$ cat src/rtl/mem_access_stage_if.sv
// Shared definitions and the data-memory bus interface for the MEM stage.
//
// mem_access_pkg
//   load_align_t : tells writeback which byte/half lanes of the raw word to extract.
//
// mem_access_stage_if : data-memory request/response bus
//   addr   word-aligned byte address            (stage -> memory)
//   rmask  byte read mask, nonzero while a load is outstanding
//   wmask  byte write mask, nonzero while a store is outstanding
//   wdata  lane-shifted store data              (stage -> memory)
//   rdata  read data, valid together with resp  (memory -> stage)
//   resp   one-cycle completion pulse           (memory -> stage)
//   Modports: master = MEM stage, slave = memory.

package mem_access_pkg;
  typedef enum logic [2:0] {
    la_nothing = 3'd0,
    la_lw      = 3'd1,
    la_lhw_l   = 3'd2,
    la_lhw_u   = 3'd3,
    la_lb_l    = 3'd4,
    la_lb_ml   = 3'd5,
    la_lb_mu   = 3'd6,
    la_lb_u    = 3'd7
  } load_align_t;
endpackage

interface mem_access_stage_if;
  logic [31:0] addr;
  logic [3:0]  rmask;
  logic [3:0]  wmask;
  logic [31:0] wdata;
  logic [31:0] rdata;
  logic        resp;

  modport master (output addr, rmask, wmask, wdata, input rdata, resp);
  modport slave  (input addr, rmask, wmask, wdata, output rdata, resp);
endinterface

$ cat src/rtl/mem_access_stage.sv
// Pipeline MEM stage between the EX/MEM register and the combinational
// writeback stage. Accepts one op per ex_valid/ex_ready handshake, issues the
// data-memory request, stalls upstream until the memory responds (or a timeout
// aborts the access) and produces the MEM/WB register.
//
// Ports
//   clk, rst_n        clock / async active-low reset
//   ex_valid          EX/MEM holds a valid op
//   ex_is_load/store  op class (mutually exclusive)
//   ex_funct3         RV32I width/sign code
//   ex_addr           effective byte address
//   ex_wdata          unshifted store data
//   ex_payload        opaque passthrough fields
//   ex_ready          stage can accept an op this cycle (IDLE only)
//   dmem              data-memory bus (master side)
//   wb_valid          one-cycle pulse per completed op
//   wb_load_align     lane-extraction code for writeback
//   wb_mem_rdata      raw captured read word (0 for non-loads)
//   wb_payload        registered passthrough fields
//   wb_misaligned     op was misaligned, no memory access made
//   wb_bus_err        op aborted by timeout

module mem_access_stage
  import mem_access_pkg::*;
#(
  parameter int PAYLOAD_W   = 96,
  parameter int TIMEOUT_CYC = 255
) (
  input  logic                 clk,
  input  logic                 rst_n,
  input  logic                 ex_valid,
  input  logic                 ex_is_load,
  input  logic                 ex_is_store,
  input  logic [2:0]           ex_funct3,
  input  logic [31:0]          ex_addr,
  input  logic [31:0]          ex_wdata,
  input  logic [PAYLOAD_W-1:0] ex_payload,
  output logic                 ex_ready,
  mem_access_stage_if.master   dmem,
  output logic                 wb_valid,
  output load_align_t          wb_load_align,
  output logic [31:0]          wb_mem_rdata,
  output logic [PAYLOAD_W-1:0] wb_payload,
  output logic                 wb_misaligned,
  output logic                 wb_bus_err
);

  typedef enum logic {st_idle, st_wait} state_t;

  // Last counter value of a WAIT period that is allowed to pass without a
  // response; the counter holds (WAIT cycle index - 1).
  localparam logic [7:0] TIMEOUT_LAST = 8'(TIMEOUT_CYC - 1);

  state_t               state_q, state_d;
  logic [31:0]          req_addr_q;
  logic [3:0]           req_mask_q;
  logic                 req_is_load_q;
  logic [31:0]          req_wdata_q;
  load_align_t          pend_align_q;
  logic [PAYLOAD_W-1:0] pend_payload_q;
  logic [7:0]           timeout_cnt_q;

  // Decode of the op presented by EX/MEM.
  logic        is_mem;
  logic        misaligned;
  logic [3:0]  byte_mask;
  load_align_t load_align;
  logic        timeout_hit;

  // FSM control strobes.
  logic accept_mem;
  logic pass_through;
  logic complete;
  logic abort;

  assign is_mem = ex_is_load | ex_is_store;

  // NOTE: every signal written here gets a default first so no path leaves
  // it unassigned, which would otherwise infer a latch.
  always_comb begin
    misaligned = 1'b0;
    byte_mask  = 4'b1111;
    load_align = la_nothing;
    // funct3[1:0] encodes access size for both loads and stores: 0=b, 1=h, 2=w.
    case (ex_funct3[1:0])
      2'b00: byte_mask = 4'b0001 << ex_addr[1:0];
      2'b01: begin
        byte_mask  = 4'b0011 << ex_addr[1:0];
        misaligned = is_mem & ex_addr[0];
      end
      default: misaligned = is_mem & (ex_addr[1:0] != 2'b00);
    endcase
    if (ex_is_load) begin
      case (ex_funct3[1:0])
        2'b00: begin
          case (ex_addr[1:0])
            2'd0:    load_align = la_lb_l;
            2'd1:    load_align = la_lb_ml;
            2'd2:    load_align = la_lb_mu;
            default: load_align = la_lb_u;
          endcase
        end
        2'b01:   load_align = ex_addr[1] ? la_lhw_u : la_lhw_l;
        default: load_align = la_lw;
      endcase
    end
  end

  assign timeout_hit = (TIMEOUT_CYC != 0) && (timeout_cnt_q == TIMEOUT_LAST);

  // ex_ready depends on state only, keeping EX free of a combinational loop.
  assign ex_ready = (state_q == st_idle);

  always_comb begin
    state_d      = state_q;
    accept_mem   = 1'b0;
    pass_through = 1'b0;
    complete     = 1'b0;
    abort        = 1'b0;
    case (state_q)
      st_idle: begin
        if (ex_valid) begin
          if (is_mem && !misaligned) begin
            accept_mem = 1'b1;
            state_d    = st_wait;
          end else begin
            pass_through = 1'b1;
          end
        end
      end
      st_wait: begin
        // A response in the timeout cycle still completes normally.
        if (dmem.resp) begin
          complete = 1'b1;
          state_d  = st_idle;
        end else if (timeout_hit) begin
          abort   = 1'b1;
          state_d = st_idle;
        end
      end
      default: state_d = st_idle;
    endcase
  end

  // NOTE: sequential state uses non-blocking assignments so every register
  // samples values from before the edge, independent of statement order.
  always_ff @(posedge clk or negedge rst_n) begin
    if (!rst_n) state_q <= st_idle;
    else        state_q <= state_d;
  end

  // Request registers: captured on acceptance and held stable through WAIT.
  always_ff @(posedge clk or negedge rst_n) begin
    if (!rst_n) begin
      req_addr_q     <= '0;
      req_mask_q     <= '0;
      req_is_load_q  <= 1'b0;
      req_wdata_q    <= '0;
      pend_align_q   <= la_nothing;
      pend_payload_q <= '0;
      timeout_cnt_q  <= '0;
    end else begin
      if (accept_mem) begin
        req_addr_q     <= {ex_addr[31:2], 2'b00};
        req_mask_q     <= byte_mask;
        req_is_load_q  <= ex_is_load;
        req_wdata_q    <= ex_wdata << {ex_addr[1:0], 3'b000};
        pend_align_q   <= load_align;
        pend_payload_q <= ex_payload;
        timeout_cnt_q  <= '0;
      end else if (state_q == st_wait) begin
        timeout_cnt_q <= timeout_cnt_q + 8'd1;
      end
    end
  end

  // Masks are gated by state so they drop on the edge that leaves WAIT,
  // including an asynchronous reset.
  assign dmem.addr  = req_addr_q;
  assign dmem.wdata = req_wdata_q;
  assign dmem.rmask = (state_q == st_wait &&  req_is_load_q) ? req_mask_q : 4'b0000;
  assign dmem.wmask = (state_q == st_wait && !req_is_load_q) ? req_mask_q : 4'b0000;

  // MEM/WB register: wb_valid pulses for one cycle, the rest holds.
  always_ff @(posedge clk or negedge rst_n) begin
    if (!rst_n) begin
      wb_valid      <= 1'b0;
      wb_load_align <= la_nothing;
      wb_mem_rdata  <= '0;
      wb_payload    <= '0;
      wb_misaligned <= 1'b0;
      wb_bus_err    <= 1'b0;
    end else begin
      wb_valid <= pass_through | complete | abort;
      if (pass_through) begin
        wb_load_align <= la_nothing;
        wb_mem_rdata  <= '0;
        wb_payload    <= ex_payload;
        wb_misaligned <= misaligned;
        wb_bus_err    <= 1'b0;
      end else if (complete) begin
        wb_load_align <= pend_align_q;
        wb_mem_rdata  <= req_is_load_q ? dmem.rdata : 32'd0;
        wb_payload    <= pend_payload_q;
        wb_misaligned <= 1'b0;
        wb_bus_err    <= 1'b0;
      end else if (abort) begin
        // No data came back, so writeback gets nothing to extract.
        wb_load_align <= la_nothing;
        wb_mem_rdata  <= '0;
        wb_payload    <= pend_payload_q;
        wb_misaligned <= 1'b0;
        wb_bus_err    <= 1'b1;
      end
    end
  end

endmodule

$ cat src/flat_wrapper.sv
// flat-port wrapper written by rule: the top's interface ports become plain ports
module mem_access_stage_flat import mem_access_pkg::*;
#(
  parameter int PAYLOAD_W   = 96,
  parameter int TIMEOUT_CYC = 255
)
  (clk, rst_n, ex_valid, ex_is_load, ex_is_store, ex_funct3, ex_addr, ex_wdata, ex_payload, ex_ready, wb_valid, wb_load_align, wb_mem_rdata, wb_payload, wb_misaligned, wb_bus_err, dmem_addr, dmem_rmask, dmem_wmask, dmem_wdata, dmem_rdata, dmem_resp);
  mem_access_stage_if dmem_i ();
  input  logic clk;
  input  logic rst_n;
  input  logic ex_valid;
  input  logic ex_is_load;
  input  logic ex_is_store;
  input  logic [2:0] ex_funct3;
  input  logic [31:0] ex_addr;
  input  logic [31:0] ex_wdata;
  input  logic [PAYLOAD_W-1:0] ex_payload;
  output logic ex_ready;
  output logic wb_valid;
  output load_align_t wb_load_align;
  output logic [31:0] wb_mem_rdata;
  output logic [PAYLOAD_W-1:0] wb_payload;
  output logic wb_misaligned;
  output logic wb_bus_err;
  output wire logic [$bits(dmem_i.addr)-1:0] dmem_addr;
  output wire logic [$bits(dmem_i.rmask)-1:0] dmem_rmask;
  output wire logic [$bits(dmem_i.wmask)-1:0] dmem_wmask;
  output wire logic [$bits(dmem_i.wdata)-1:0] dmem_wdata;
  input wire logic [$bits(dmem_i.rdata)-1:0] dmem_rdata;
  input wire logic [$bits(dmem_i.resp)-1:0] dmem_resp;
  assign dmem_addr = dmem_i.addr;
  assign dmem_rmask = dmem_i.rmask;
  assign dmem_wmask = dmem_i.wmask;
  assign dmem_wdata = dmem_i.wdata;
  assign dmem_i.rdata = dmem_rdata;
  assign dmem_i.resp = dmem_resp;
  mem_access_stage #(.PAYLOAD_W(PAYLOAD_W), .TIMEOUT_CYC(TIMEOUT_CYC)) u_core (.clk(clk), .rst_n(rst_n), .ex_valid(ex_valid), .ex_is_load(ex_is_load), .ex_is_store(ex_is_store), .ex_funct3(ex_funct3), .ex_addr(ex_addr), .ex_wdata(ex_wdata), .ex_payload(ex_payload), .ex_ready(ex_ready), .dmem(dmem_i), .wb_valid(wb_valid), .wb_load_align(wb_load_align), .wb_mem_rdata(wb_mem_rdata), .wb_payload(wb_payload), .wb_misaligned(wb_misaligned), .wb_bus_err(wb_bus_err));
endmodule
$ cat config.mk
export PLATFORM = ihp-sg13g2
export DESIGN_NAME = mem_access_stage_flat
export DESIGN_NICKNAME = d
export VERILOG_FILES = /design/src/rtl/mem_access_stage_if.sv /design/src/rtl/mem_access_stage.sv /design/src/flat_wrapper.sv
export SDC_FILE = /design/constraint.sdc
export NUM_CORES = 1
export LEC_CHECK = 0
export BUFFER_PORTS_ARGS = -buffer_cell sg13g2_buf_2
export CORE_UTILIZATION = 53
export DETAILED_ROUTE_END_ITERATION = 8
export GPL_TIMING_DRIVEN = 0
export MAX_ROUTING_LAYER = Metal4
export PLACE_DENSITY = 0.92
export REMOVE_ABC_BUFFERS = 1
export SETUP_SLACK_MARGIN = 0.15
export SLEW_MARGIN = 20
export SYNTH_ARGS = -nofsm -noshare
export SYNTH_HDL_FRONTEND = slang
export SYNTH_SLANG_ARGS = --single-unit
$ cat constraint.sdc
create_clock -name clk -period 1.6 [get_ports clk]
set_input_delay 0.32 -clock clk [delete_from_list [all_inputs] [get_ports clk]]
set_output_delay 0.32 -clock clk [all_outputs]
set_load 0.01 [all_outputs]
Yosys cells after proc, flatten, opt, wreduce, memory -nomap -nowiden
Cells that the tools add are included.
Widths: inputs -> output; s select.
{"block": "word_totals", "in_bits": 201, "ff_bits": 309, "wordCells": 78, "out_inout_bits": 207}
{"block": "classes", "n_shift": 3, "eq_ne": 4, "addsub": 1, "bitwise_logic": 6, "n_reduce_logical": 10, "n_mux": 40}
{"cell": "$mux 96", "n": 3}
{"cell": "$mux 32", "n": 4}
{"cell": "$shl 32x5->32", "n": 1}
{"cell": "$mux 1", "n": 20}
{"cell": "$mux 8", "n": 2}
{"cell": "$mux 3", "n": 4}
{"cell": "$add 8x1->8 const B", "n": 1}
{"cell": "$eq 8x8->1 const B", "n": 1}
{"cell": "$mux 4", "n": 2}
{"cell": "$pmux 4 s2", "n": 1}
{"cell": "$pmux 2 s3", "n": 1}
{"cell": "$pmux 3 s2", "n": 1}
{"cell": "$eq 2x1->1 const B", "n": 2}
{"cell": "$logic_not 2->1", "n": 2}
{"cell": "$pmux 1 s2", "n": 2}
{"cell": "$reduce_bool 2->1", "n": 2}
{"cell": "$shl 1x2->4 const A", "n": 1}
{"cell": "$shl 2x2->4 const A", "n": 1}
{"cell": "$logic_and 1x1->1", "n": 3}
{"cell": "$or 1x1->1", "n": 3}
{"cell": "$reduce_bool 3->1", "n": 1}
{"cell": "$and 1x1->1", "n": 2}
{"cell": "$eq 2x2->1 const B", "n": 1}
{"cell": "$logic_not 1->1", "n": 2}
{"cell": "$not 1->1", "n": 1}

Depth between registers and ports, before layout
Gate-level depths: netlist of the first run.
{"block": "logic_depth", "word_depth": 10, "depth_mapped": 10, "mapped_depth_nobuf": 5}

Worst setup path before layout of the first run
No wires, ideal clock.
{"block": "synth_timing", "kind": "input to register", "start": "input ex_addr[1]", "end": "register u_core.wb_payload[77]", "required_ps": 1478, "setup_ps": 122, "stages": 9, "arrival_time_ps": 1203, "path_buffers": 4, "path_slack_ps": 275, "cell_sequence": "buf_4 > a21oi_1 > nor2_2 > o21ai_1 > buf_4 > buf_8 > buf_8 > mux2_1 > mux2_1"}
{"block": "synth_between", "elab_chain_cells": 9, "word_cells_on_any_way": 10, "cone_classes": "mux (5); bitwise (1); reduce/logical (4)"}
{"item": "start: declaration", "line": "flat_wrapper.sv:15", "text": "input logic [31:0] ex_addr;"}
{"item": "$reduce_bool 2->1 (*)", "line": "mem_access_stage.sv:91", "text": "default: misaligned = is_mem & (ex_addr[1:0] != 2'b00);"}
{"item": "$and 1x1->1 (*)", "line": "mem_access_stage.sv:91"}
{"item": "$pmux 1 s2 (*)", "line": "mem_access_stage.sv:85", "text": "case (ex_funct3[1:0])"}
{"item": "$logic_not 1->1 (*)", "line": "mem_access_stage.sv:123", "text": "if (is_mem && !misaligned) begin"}
{"item": "$logic_and 1x1->1 (*)", "line": "mem_access_stage.sv:123"}
{"item": "$mux 1 (*)", "line": "mem_access_stage.sv:123"}
{"item": "$mux 1 (*)", "line": "mem_access_stage.sv:122", "text": "if (ex_valid) begin"}
{"item": "$mux 1 (*)", "line": "mem_access_stage.sv:120", "text": "case (state_q)"}
{"item": "$reduce_bool 3->1 (no source line) or $mux 96 (tied branches)"}
{"item": "end signal: assignment", "line": "mem_access_stage.sv:198", "text": "wb_payload <= ex_payload;"}
{"item": "end signal: assignment", "line": "mem_access_stage.sv:204", "text": "wb_payload <= pend_payload_q;"}
{"item": "end signal: assignment", "line": "mem_access_stage.sv:211", "text": "wb_payload <= pend_payload_q;"}
{"item": "end: declaration", "line": "mem_access_stage.sv:43", "text": "output logic [PAYLOAD_W-1:0] wb_payload,"}
Every way passes the cells marked *; elsewhere a longest branch is shown, timed or not.
A chain may end at the register's enable or synchronous reset.

Worst setup path after layout of the first run
{"block": "layout_timing", "start": "input ex_addr[1]", "end": "register u_core.wb_misaligned"}
{"block": "layout_between", "elab_chain_cells": 9, "word_cells_on_any_way": 10, "cone_classes": "mux (5); bitwise (1); reduce/logical (4)"}
{"item": "$reduce_bool 2->1 (*)", "line": "mem_access_stage.sv:91"}
{"item": "$and 1x1->1 (*)", "line": "mem_access_stage.sv:91"}
{"item": "$pmux 1 s2 (*)", "line": "mem_access_stage.sv:85"}
{"item": "$logic_not 1->1", "line": "mem_access_stage.sv:123"}
{"item": "$logic_and 1x1->1", "line": "mem_access_stage.sv:123"}
{"item": "$mux 1", "line": "mem_access_stage.sv:123"}
{"item": "$mux 1", "line": "mem_access_stage.sv:122"}
{"item": "$mux 1", "line": "mem_access_stage.sv:120"}
{"item": "$reduce_bool 3->1 (no source line) or $mux 1 (tied branches)"}
{"item": "end signal: assignment", "line": "mem_access_stage.sv:199", "text": "wb_misaligned <= misaligned;"}
{"item": "end: declaration", "line": "mem_access_stage.sv:44", "text": "output logic wb_misaligned,"}
Marked as above.

==> results.sh, run 1 <==
export IMPL_status="complete, but fails checks"
export IMPL_violations="negative setup slack"
export IMPL_path_buf_inv=17
export IMPL_place_congestion=0.778
export IMPL_cts_clk_slew_worst_paths_ns=0.03
export IMPL_yosys_cell_types_count=29
export IMPL_drtIter0Drc=771
export IMPL_drc=0
export IMPL_grt_overflow_total=0
export IMPL_num_rows=56
export IMPL_finalSetupViolCount=2
export IMPL_ir_drop_uv=6360
export IMPL_dieArea_um2=63200
export IMPL_crit_arrival_ns=1.79
export IMPL_die_x_um=251
export IMPL_drt_first_pass_iters=5
export IMPL_fin_tns_setup_ns=-0.0343
export IMPL_post_route_util_pct=72.4
export IMPL_pwr_share_comb_pct=20.4
export IMPL_wl_metal2_mm=34.6
export IMPL_coreArea_um2=45700
export IMPL_cts_tree="built"
export IMPL_slew_violations=0
export IMPL_clock_sinks=309
export IMPL_finalHoldViolations=0
export IMPL_antenna_found_initial=0
export IMPL_layoutNonFillerInstCount=1648
export IMPL_fin_worst_skew_ns=0.0126
export IMPL_grt_max_degree=9
export IMPL_dp_cells=1517
export IMPL_tapCellCount=0
export IMPL_cp_required_ns=1.77
export IMPL_wl_mm=66.4
export IMPL_post_synth_cell_area_avg_um2=24.2
export IMPL_cpMaxStageDelayCell="buf_2"
export IMPL_critical_path_top_delay_family="buffers and inverters"
export IMPL_yosys_warnings=1
export IMPL_portBuffers=404
export IMPL_netlist_instances=1026
export IMPL_antenna_cells=0
export IMPL_clockBufferDepth=3
export IMPL_timing_final_ws_setup_ns=-0.0182
export IMPL_critPathLaunchType="input port"
export IMPL_crit_chain="buf_16 -> buf_16 -> buf_16 -> a21oi_2 -> buf_2 -> buf_2 -> buf_1 -> buf_2 -> buf_2 -> buf_2 -> buf_1 -> buf_2 -> buf_1 -> buf_1 -> buf_1 -> buf_1 -> buf_2 -> buf_1 -> or2_1 -> o21ai_1"
export IMPL_crit_fanout=6
export IMPL_final_cell_mix="buf_2 (435), mux2_1 (335), dfrbpq_1 (305), buf_1 (131), o21ai_1 (71)"
export IMPL_syn_to_final_growth_pct=33.3
export IMPL_dr_wl_metal4_mm=4.36
export IMPL_drive_gt1_share_pct=35.0
export IMPL_grt_usage_pct=16.9
export IMPL_power_leakage_nw=1150
export IMPL_max_stage_delay_ns=0.10
export IMPL_max_freq_ghz=0.618
export IMPL_vias=11100
export IMPL_hpwl_mm=46.2
export IMPL_ctsHoldBuffers=0
export IMPL_grt_pass1_wl_mm=88.5
export IMPL_clk_latency_ns=0.31
export IMPL_ioPinCount=408
export IMPL_pwr_share_seq_pct=55.3
export IMPL_powerDensity_nw_per_um2=792
export IMPL_root_buffer="buf_8"
export IMPL_period_share_pct=101
export IMPL_worst_slew_pin_slew_ns=0.382
export IMPL_cap_violations=0
export IMPL_avgViaCountPerCell=6.73
export IMPL_p_switching_mw=5.47
export IMPL_ys_seq_area_share_pct=61.0
export IMPL_syn_area_um2=24800
export IMPL_crit_path_end_kind="register"
export IMPL_path_class="input port to register"
export IMPL_fillers=1630
export IMPL_synth_seq_cells=309
export IMPL_final_nets=1849
export IMPL_final_common_cell="buf_2"
export IMPL_pwr_share_clk_pct=24.3
export IMPL_min_path_type="input port to register"
export IMPL_cts_buffers_inserted=48
export IMPL_grt_pass1_vias=11000
export IMPL_cts_max_level=3
export IMPL_netSwitchingFraction_pct=20.9
export IMPL_die_y_um=251
export IMPL_maxSlewHeadroom_pct=84.8
export IMPL_wl_per_cell_um=40.3
export IMPL_p_int_mw=20.7
export IMPL_rsz0062_at_grt="yes"
export IMPL_drv_fanout=0
export IMPL_timing_final_crit_period_ns=1.62
export IMPL_ant_nets=0
export IMPL_initial_core_util_pct=54.3
export IMPL_wl_metal3_mm=27.4
## cells in the mapped netlist
cell type	number	area, um^2
mux2_1	335	6080
dfrbpq_1	309	15100
o21ai_1	71	644
nand2_1	53	385
inv_1	49	267
and2_1	29	263
buf_2	29	263
a21oi_1	20	181
buf_1	19	138
nor2_1	17	123
nand3_1	14	127
a22oi_1	12	130
buf_4	12	174
a21o_1	10	127
nor3_1	10	90.7
buf_16	6	272
xnor2_1	6	87.1
buf_8	4	94.3
or2_1	4	36.3
nor2_2	3	32.7
xor2_1	3	43.5
nand2b_1	2	18.1
nand4_1	2	21.8
nor2b_1	2	18.1
and4_1	1	14.5
nand2_2	1	10.9
nor4_1	1	10.9
nor4_2	1	21.8
tielo	1	7.26
## registers in the layout (all words and copies together), names as in the netlist
name / cells
u_core.pend_payload_q: 96
u_core.wb_payload: 96
u_core.dmem.wdata: 32
u_core.wb_mem_rdata: 32
u_core.dmem.addr: 30
u_core.timeout_cnt_q: 8
u_core.req_mask_q: 4
u_core.pend_align_q: 3
u_core.wb_load_align: 3
u_core.req_is_load_q: 1
u_core.state_q: 1
u_core.wb_bus_err: 1
u_core.wb_misaligned: 1
u_core.wb_valid: 1
## tightest hold or removal path, stage by stage
cell and delay [ns]:
buf_2 0.06, nand2_1 0.03, o21ai_1 0.04
## cells by family (layout without fill, tap and decap cells)
kind of cell / after synthesis / in the layout / synth area share (%)
flops: 309 / 309 / 61.0
simple gates: 140 / 140 / 4.73
compound gates: 113 / 113 / 4.36
xor+xnor: 9 / 9 / 0.526
other cells: 1 / 2 / 0.0292
mux: 335 / 335 / 24.5
buf+inv: 119 / 740 / 4.87
## layout make-up
class	instances	area [um^2]	area share, %
Multi-Input combinational cell	597	8500	25.7
Inverter	49	267	0.806
Tie cell	2	14.5	0.0439
Timing Repair Buffer	641	7110	21.5
Clock buffer	50	2050	6.20
Sequential cell	309	15100	45.8
## layer usage
| layer | up-vias | part of all wire (%) | GRT usage [%] |
|---|---|---|---|
| Metal2 | 5443 | 52 | 31.0 |
| Metal1 | 5068 | - | - |
| Metal3 | 579 | 41 | 18.2 |
| Metal5 | - | 0 | - |
| Metal4 | 0 | 6.6 | 1.15 |
## final timing paths
| path | start | endpoint | slack [ns] | cells past startpoint |
|---|---|---|---|---|
| min in group asynchronous | rst_n | u_core.dmem.addr[6] | 0.56 | 3 |
| setup reg to reg | u_core.timeout_cnt_q[5] | u_core.wb_payload[30] | -0.02 | 10 |
| max in group asynchronous | rst_n | u_core.req_mask_q[0] | 0.22 | 6 |
| hold / removal | dmem_rdata[10] | u_core.wb_mem_rdata[10] | 0.18 | 3 |
| hold reg to reg | u_core.dmem.wdata[17] | u_core.dmem.wdata[17] | 0.29 | 2 |
| setup / recovery | ex_addr[1] | u_core.wb_misaligned | -0.02 | 20 |
## metrics by stage
step	setup slack, ns	cell area (um^2)	hold WS, ns	power, mW
detailed placement	-1.27	28700	0.280	19.1
CTS	0.132	31600	0.150	25.6
floorplan	-6.53	23900	0.262	17.1
finish	-0.0182	33100	0.179	26.2
global placement	-11.77	27500	0.271	19.7
global route	-0.0884	33100	0.151	26.9
## repair_timing
action | in CTS | in global routing
gates cloned | 0 | 0
pin swaps | 7 | 12
endpoints found under the setup margin | 306 | 266
setup buffers | 34 | 47
resized for setup | 144 | 107
## power by group through the flow
stage | Sequential (mW) | Clock [mW] | Combinational, mW
6_report | 14.5 | 6.36 | 5.36
5_1_grt | 14.7 | 6.61 | 5.67
4_1_cts | 14.4 | 6.30 | 4.86
3_5_place_dp | 14.5 | 0 | 4.63
3_3_place_gp | 14.5 | 0 | 5.19
2_1_floorplan | 14.6 | 0 | 2.51
No activity file was read; power rests on OpenSTA's default activity.
==> run 2: changes to the inputs <==
Settings changed: GPL_ROUTABILITY_DRIVEN set to 0, PLACE_DENSITY 0.92 to unset, PLACE_DENSITY_LB_ADDON set to 0.12.
==> run 2 against run 1 <==
  * The flow now finishes without violations
  * Largest cell class unchanged
  * First-iteration DRC count is 37% lower
  * Total power is 3.0% lower
  * Clock power is 1% lower
  * Clock skew is 0.0045 ns lower
  * Combinational power is 11% lower
  * Critical path depth is 6 lower
  * Final area is 4.6% lower
  * Sequential power hardly changed
  * Count of clock-buffer cells in the layout stayed put
  * Sequential cell count stayed put
==> results.sh, run 2 (synthesis gave the netlist of run 1 again) <==
export IMPL_cp_required_ns=1.76
export IMPL_grt_pass1_vias=10600
export IMPL_pwr_share_comb_pct=18.8
export IMPL_crit_fanout=8
export IMPL_cts_clk_slew_worst_paths_ns=0.03
export IMPL_crit_path_end_kind="register"
export IMPL_critPathLaunchType="input port"
export IMPL_ioPinCount=408
export IMPL_path_buf_inv=9
export IMPL_maxSlewHeadroom_pct=83.5
export IMPL_avgViaCountPerCell=6.13
export IMPL_antenna_cells=0
export IMPL_clock_sinks=309
export IMPL_drtIter0Drc=487
export IMPL_grt_pass1_wl_mm=80.9
export IMPL_r2r_start="u_core.timeout_cnt_q[2]"
export IMPL_grtUsagemetal4_pct=0.137
export IMPL_reg2reg_depth=7
export IMPL_top_regs="u_core.pend_payload_q x96, u_core.wb_payload x96"
export IMPL_critical_path_top_delay_family="buffers and inverters"
export IMPL_p_int_mw=20.4
export IMPL_num_rows=56
export IMPL_use_metal3_pct=18.1
export IMPL_die_y_um=251
export IMPL_final_nets=1772
export IMPL_finalHoldViolations=0
export IMPL_tapCellCount=0
export IMPL_dieArea_um2=63200
export IMPL_netSwitchingFraction_pct=19.6
export IMPL_hold_ws_ns=0.179
export IMPL_holdPathEnd="u_core.wb_mem_rdata[6]"
export IMPL_syn_to_final_growth_pct=27.2
export IMPL_fillers=2017
export IMPL_min_path_type="input port to register"
export IMPL_max_stage_delay_ns=0.14
export IMPL_crit_arrival_ns=1.60
export IMPL_drc=0
export IMPL_initial_core_util_pct=54.3
export IMPL_die_x_um=251
export IMPL_path_class="input port to register"
export IMPL_fin_worst_skew_ns=0.00814
export IMPL_cpMaxStageDelayCell="buf_2"
export IMPL_min_path_cells=3
export IMPL_cts_max_level=3
export IMPL_status="completed"
export IMPL_post_route_util_pct=69.0
export IMPL_timing_rr_end="u_core.wb_payload[9]"
export IMPL_pwr_share_clk_pct=24.7
export IMPL_drt_first_pass_iters=6
export IMPL_root_buffer="buf_8"
export IMPL_antenna_found_initial=0
export IMPL_power_leakage_nw=1150
export IMPL_clk_latency_ns=0.30
export IMPL_min_delay_start="dmem_rdata[6]"
export IMPL_pwr_share_seq_pct=56.5
export IMPL_wl_mm=55.7
export IMPL_worst_slew_pin_slew_ns=0.413
export IMPL_grt_usage_pct=15.4
export IMPL_final_common_cell="buf_2"
export IMPL_ctsHoldBuffers=0
export IMPL_vias=9629
export IMPL_slew_violations=0
export IMPL_wl_metal3_mm=24.7
export IMPL_max_freq_ghz=0.694
export IMPL_rrSetupSlack_ns=0.19
export IMPL_timing_final_crit_period_ns=1.44
export IMPL_grtUsagemetal2_pct=27.4
export IMPL_coreArea_um2=45700
export IMPL_dr_wl_metal4_mm=1.17
export IMPL_grt_busiest_layer="Metal2"
export IMPL_cts_buffers_inserted=48
export IMPL_cpMostUsedCell="buf_8"
export IMPL_final_cell_mix="buf_2 (428), mux2_1 (335), dfrbpq_1 (307), buf_1 (84), o21ai_1 (71)"
export IMPL_grt_max_degree=9
export IMPL_p_switching_mw=4.99
export IMPL_cap_violations=0
export IMPL_powerDensity_nw_per_um2=806
export IMPL_wl_per_cell_um=35.5
export IMPL_p_total_mw=25.4
export IMPL_hpwl_mm=43.8
export IMPL_crit_chain="buf_2 -> buf_8 -> buf_8 -> a21oi_2 -> nor2_2 -> o21ai_1 -> buf_2 -> buf_8 -> nand2_2 -> buf_8 -> buf_8 -> buf_8 -> buf_8 -> o21ai_1"
export IMPL_wl_metal2_mm=29.8
export IMPL_ant_nets=0
export IMPL_rsz0062_at_grt="yes"
export IMPL_grt_overflow_total=0
export IMPL_clockBufferDepth=3
export IMPL_finalSetupViolCount=0
export IMPL_drive_gt1_share_pct=34.4
export IMPL_drv_fanout=0
export IMPL_portBuffers=404
export IMPL_ir_drop_uv=13000
export IMPL_cts_tree="built"
export IMPL_fin_area_um2=31600
export IMPL_period_share_pct=90.0
export IMPL_dpl_cell_area_um2=28700
==> run 2: power by group through the flow <==
| stage | Sequential [mW] | Combinational (mW) | Clock (mW) |
|---|---|---|---|
| final | 14.4 | 4.78 | 6.27 |
| after global routing | 14.6 | 5.14 | 6.59 |
| after CTS | 14.4 | 4.73 | 6.30 |
| after detailed placement | 14.4 | 4.59 | 0 |
| after global placement | 14.5 | 5.25 | 0 |
| after floorplan | 14.6 | 2.51 | 0 |
==> run 2: layout make-up <==
| type | count | area [um^2] | share of cell area, % |
|---|---|---|---|
| flip-flops and latches | 309 | 15100 | 48.0 |
| multi-input cells | 597 | 8480 | 26.9 |
| repair buffers | 564 | 5610 | 17.8 |
| clock buffers | 50 | 2050 | 6.50 |
| inverters | 49 | 267 | 0.845 |
| tie cells | 2 | 14.5 | 0.0460 |
==> run 2: through the flow <==
stage                     setup WS [ns]  setup TNS, ns  cells
after detailed placement          -1.30        -184.94   1513
after global placement           -12.10       -2755.98   1361
after floorplan                   -6.53       -1038.30    957
after global routing              0.118              0   1571
after CTS                         0.151              0   1569
final                             0.160              0   1571
==> run 2: tightest hold or removal path, stage by stage <==
cell,delay (ns)
buf_2,0.06
nand2_1,0.03
o21ai_1,0.04
==> run 2: timing repair <==
| action | in CTS | in global routing |
|---|---|---|
| setup buffers | 7 | 2 |
| pin swaps | 3 | 1 |
| setup endpoints to repair | 295 | 216 |
| gates resized for setup | 111 | 52 |
==> run 2: how the worst max path moves through the flow <==
stage,cells after the start,start,slack [ns],to
final,14,ex_addr[1],0.16,u_core.wb_mem_rdata[5]
after global routing,12,ex_addr[1],0.12,u_core.wb_payload[5]
after CTS,11,ex_addr[1],0.15,u_core.wb_payload[31]
after detailed placement,14,ex_addr[1],-1.30,u_core.wb_payload[64]
after global placement,5,ex_addr[1],-12.10,u_core.wb_valid
after floorplan,4,ex_funct3[1],-6.53,u_core.wb_valid
==> run 2: layer usage <==
layer,up-vias,part of all wire [%]
Metal1,4903,-
Metal2,4599,53
Metal3,127,44
Metal4,0,2.1
Metal5,-,0
==> run 3: changes to the inputs <==
Settings changed: CORE_UTILIZATION 53 to 54, CTS_BUF_LIST set to sg13g2_buf_8.
==> run 3 against run 2 <==
  * Total power decreased by 7.6%
  * Die area decreased by 1.6%
  * Global-route usage increased by 0.35 points
  * Sequential power about the same
  * Fmax decreased by 5.1%
  * Non-clock buffer count increased by 44
  * First-iteration DRC count decreased by 25%
==> results.sh, run 3 (synthesis gave the netlist of run 1 again) <==
export IMPL_status="completed"
export IMPL_dp_slack_ns=-1.29
export IMPL_dpl_cell_area_um2=28700
export IMPL_dieArea_um2=62200
export IMPL_finalHoldViolations=0
export IMPL_worst_slew_pin_slew_ns=0.400
export IMPL_drive_gt1_share_pct=34.6
export IMPL_drc=0
export IMPL_final_nets=1816
export IMPL_final_cell_mix="buf_2 (424), mux2_1 (335), dfrbpq_1 (305), buf_1 (118), buf_8 (79)"
export IMPL_fin_worst_skew_ns=0.0131
export IMPL_finalSetupViolCount=0
export IMPL_drtIter0Drc=367
export IMPL_cts_max_level=3
export IMPL_critPathLaunchType="register"
export IMPL_ant_nets=0
export IMPL_grt_usage_pct=15.8
export IMPL_clock_sinks=309
export IMPL_tapCellCount=0
export IMPL_ctsHoldBuffers=0
export IMPL_drt_first_pass_iters=4
export IMPL_root_buffer="buf_8"
export IMPL_max_freq_ghz=0.659
export IMPL_cts_tree="built"
export IMPL_period_share_pct=94.9
export IMPL_die_y_um=249
export IMPL_grt_pass1_vias=10700
export IMPL_min_path_type="input port to register"
export IMPL_avgViaCountPerCell=6.06
export IMPL_die_x_um=249
export IMPL_fin_area_um2=31500
export IMPL_final_common_cell="buf_2"
export IMPL_grt_pass1_wl_mm=81.3
export IMPL_wl_per_cell_um=34.6
export IMPL_maxSlewHeadroom_pct=84.0
export IMPL_crit_arrival_ns=1.68
export IMPL_hold_ws_ns=0.189
export IMPL_cap_violations=0
export IMPL_drv_fanout=0
export IMPL_num_rows=56
export IMPL_clk_latency_ns=0.29
export IMPL_rsz0062_at_grt="yes"
export IMPL_path_class="register to register"
export IMPL_syn_to_final_growth_pct=27.0
export IMPL_ir_drop_uv=11500
export IMPL_ioPinCount=408
export IMPL_antenna_found_initial=0
export IMPL_top_regs="u_core.pend_payload_q x96, u_core.wb_payload x96"
export IMPL_crit_path_end_kind="register"
export IMPL_coreArea_um2=45300
export IMPL_portBuffers=404
export IMPL_initial_core_util_pct=54.8
export IMPL_post_route_util_pct=69.6
export IMPL_grt_overflow_total=0
export IMPL_timing_final_ws_setup_ns=0.0823
export IMPL_grt_max_degree=9
export IMPL_power_leakage_nw=1120
export IMPL_dr_wl_metal4_mm=1.21
export IMPL_timing_final_crit_period_ns=1.52
export IMPL_rrSetupSlack_ns=0.08
export IMPL_cp_required_ns=1.76
export IMPL_clockBufferDepth=3
export IMPL_antenna_cells=0
export IMPL_wl_metal3_mm=26.5
export IMPL_cts_clk_slew_worst_paths_ns=0.03
export IMPL_vias=9788
export IMPL_cts_buffers_inserted=48
export IMPL_slew_violations=0
export IMPL_powerDensity_nw_per_um2=746
export IMPL_hpwl_mm=43.4
export IMPL_crit_fanout=6
export IMPL_wl_metal2_mm=28.2
export IMPL_wl_mm=55.9
## run 3: changes by cell type in the layout (fill, tap and decap cells not counted), moves of 3 or more
cell,previous run,this run
buf_1,84,118
buf_4,24,21
buf_8,33,79
buf_2,428,424
buf_16,45,16
## run 3: path summary, 6_finish.rpt
path | from | to | cells past startpoint
hold / removal | dmem_rdata[15] | u_core.wb_mem_rdata[15] | 3
setup reg to reg | u_core.timeout_cnt_q[5] | u_core.wb_payload[2] | 11
max in group asynchronous | rst_n | u_core.timeout_cnt_q[4] | 6
hold reg to reg | u_core.dmem.wdata[22] | u_core.dmem.wdata[22] | 2
setup / recovery | u_core.timeout_cnt_q[5] | u_core.wb_payload[2] | 11
min in group asynchronous | rst_n | u_core.dmem.wdata[3] | 3
## run 3: repair_timing
item,4_1_cts,5_1_grt
cloned,0,0
endpoints found under the setup margin,302,220
gates resized for setup,149,70
setup buffers,28,23
pin swaps,7,7
## run 3: layout make-up
| type | count | area (um^2) |
|---|---|---|
| clock buffer | 50 | 1180 |
| fill | 2002 | 13800 |
| inverter | 49 | 269 |
| multi-input combinational | 597 | 8500 |
| sequential | 309 | 15100 |
| tie | 2 | 14.5 |
| timing repair buffer | 608 | 6420 |
## run 3: worst max-delay path, stage by stage, from the launching register on
cell,delay [ns]
dfrbpq_2,0.19
nand4_1,0.13
nor4_2,0.19
buf_1,0.12
o21ai_1,0.09
buf_1,0.10
nand2_2,0.08
buf_2,0.10
buf_8,0.08
buf_16,0.08
buf_8,0.08
mux2_1,0.15
## run 3: stage by stage
stage                     setup TNS [ns]  power, mW  cells
final                                  0       23.5   1615
after global placement          -2741.35       19.8   1361
after CTS                              0       23.4   1592
after global routing             -0.0140       24.4   1615
after detailed placement         -198.13       19.0   1514
after floorplan                 -1038.30       17.1    957
## run 3: layer usage
metal,global-route usage [%],vias to the layer above,part of all wire [%]
Metal1,-,4999,-
Metal5,-,-,0
Metal2,26.8,4627,50
Metal3,19.4,162,47
Metal4,0.168,0,2.2
## run 3: where the power goes
group	internal, mW	switching, mW
clock network	2.30	1.89
logic	2.93	2.02
registers	13.6	0.805
total	18.8	4.71
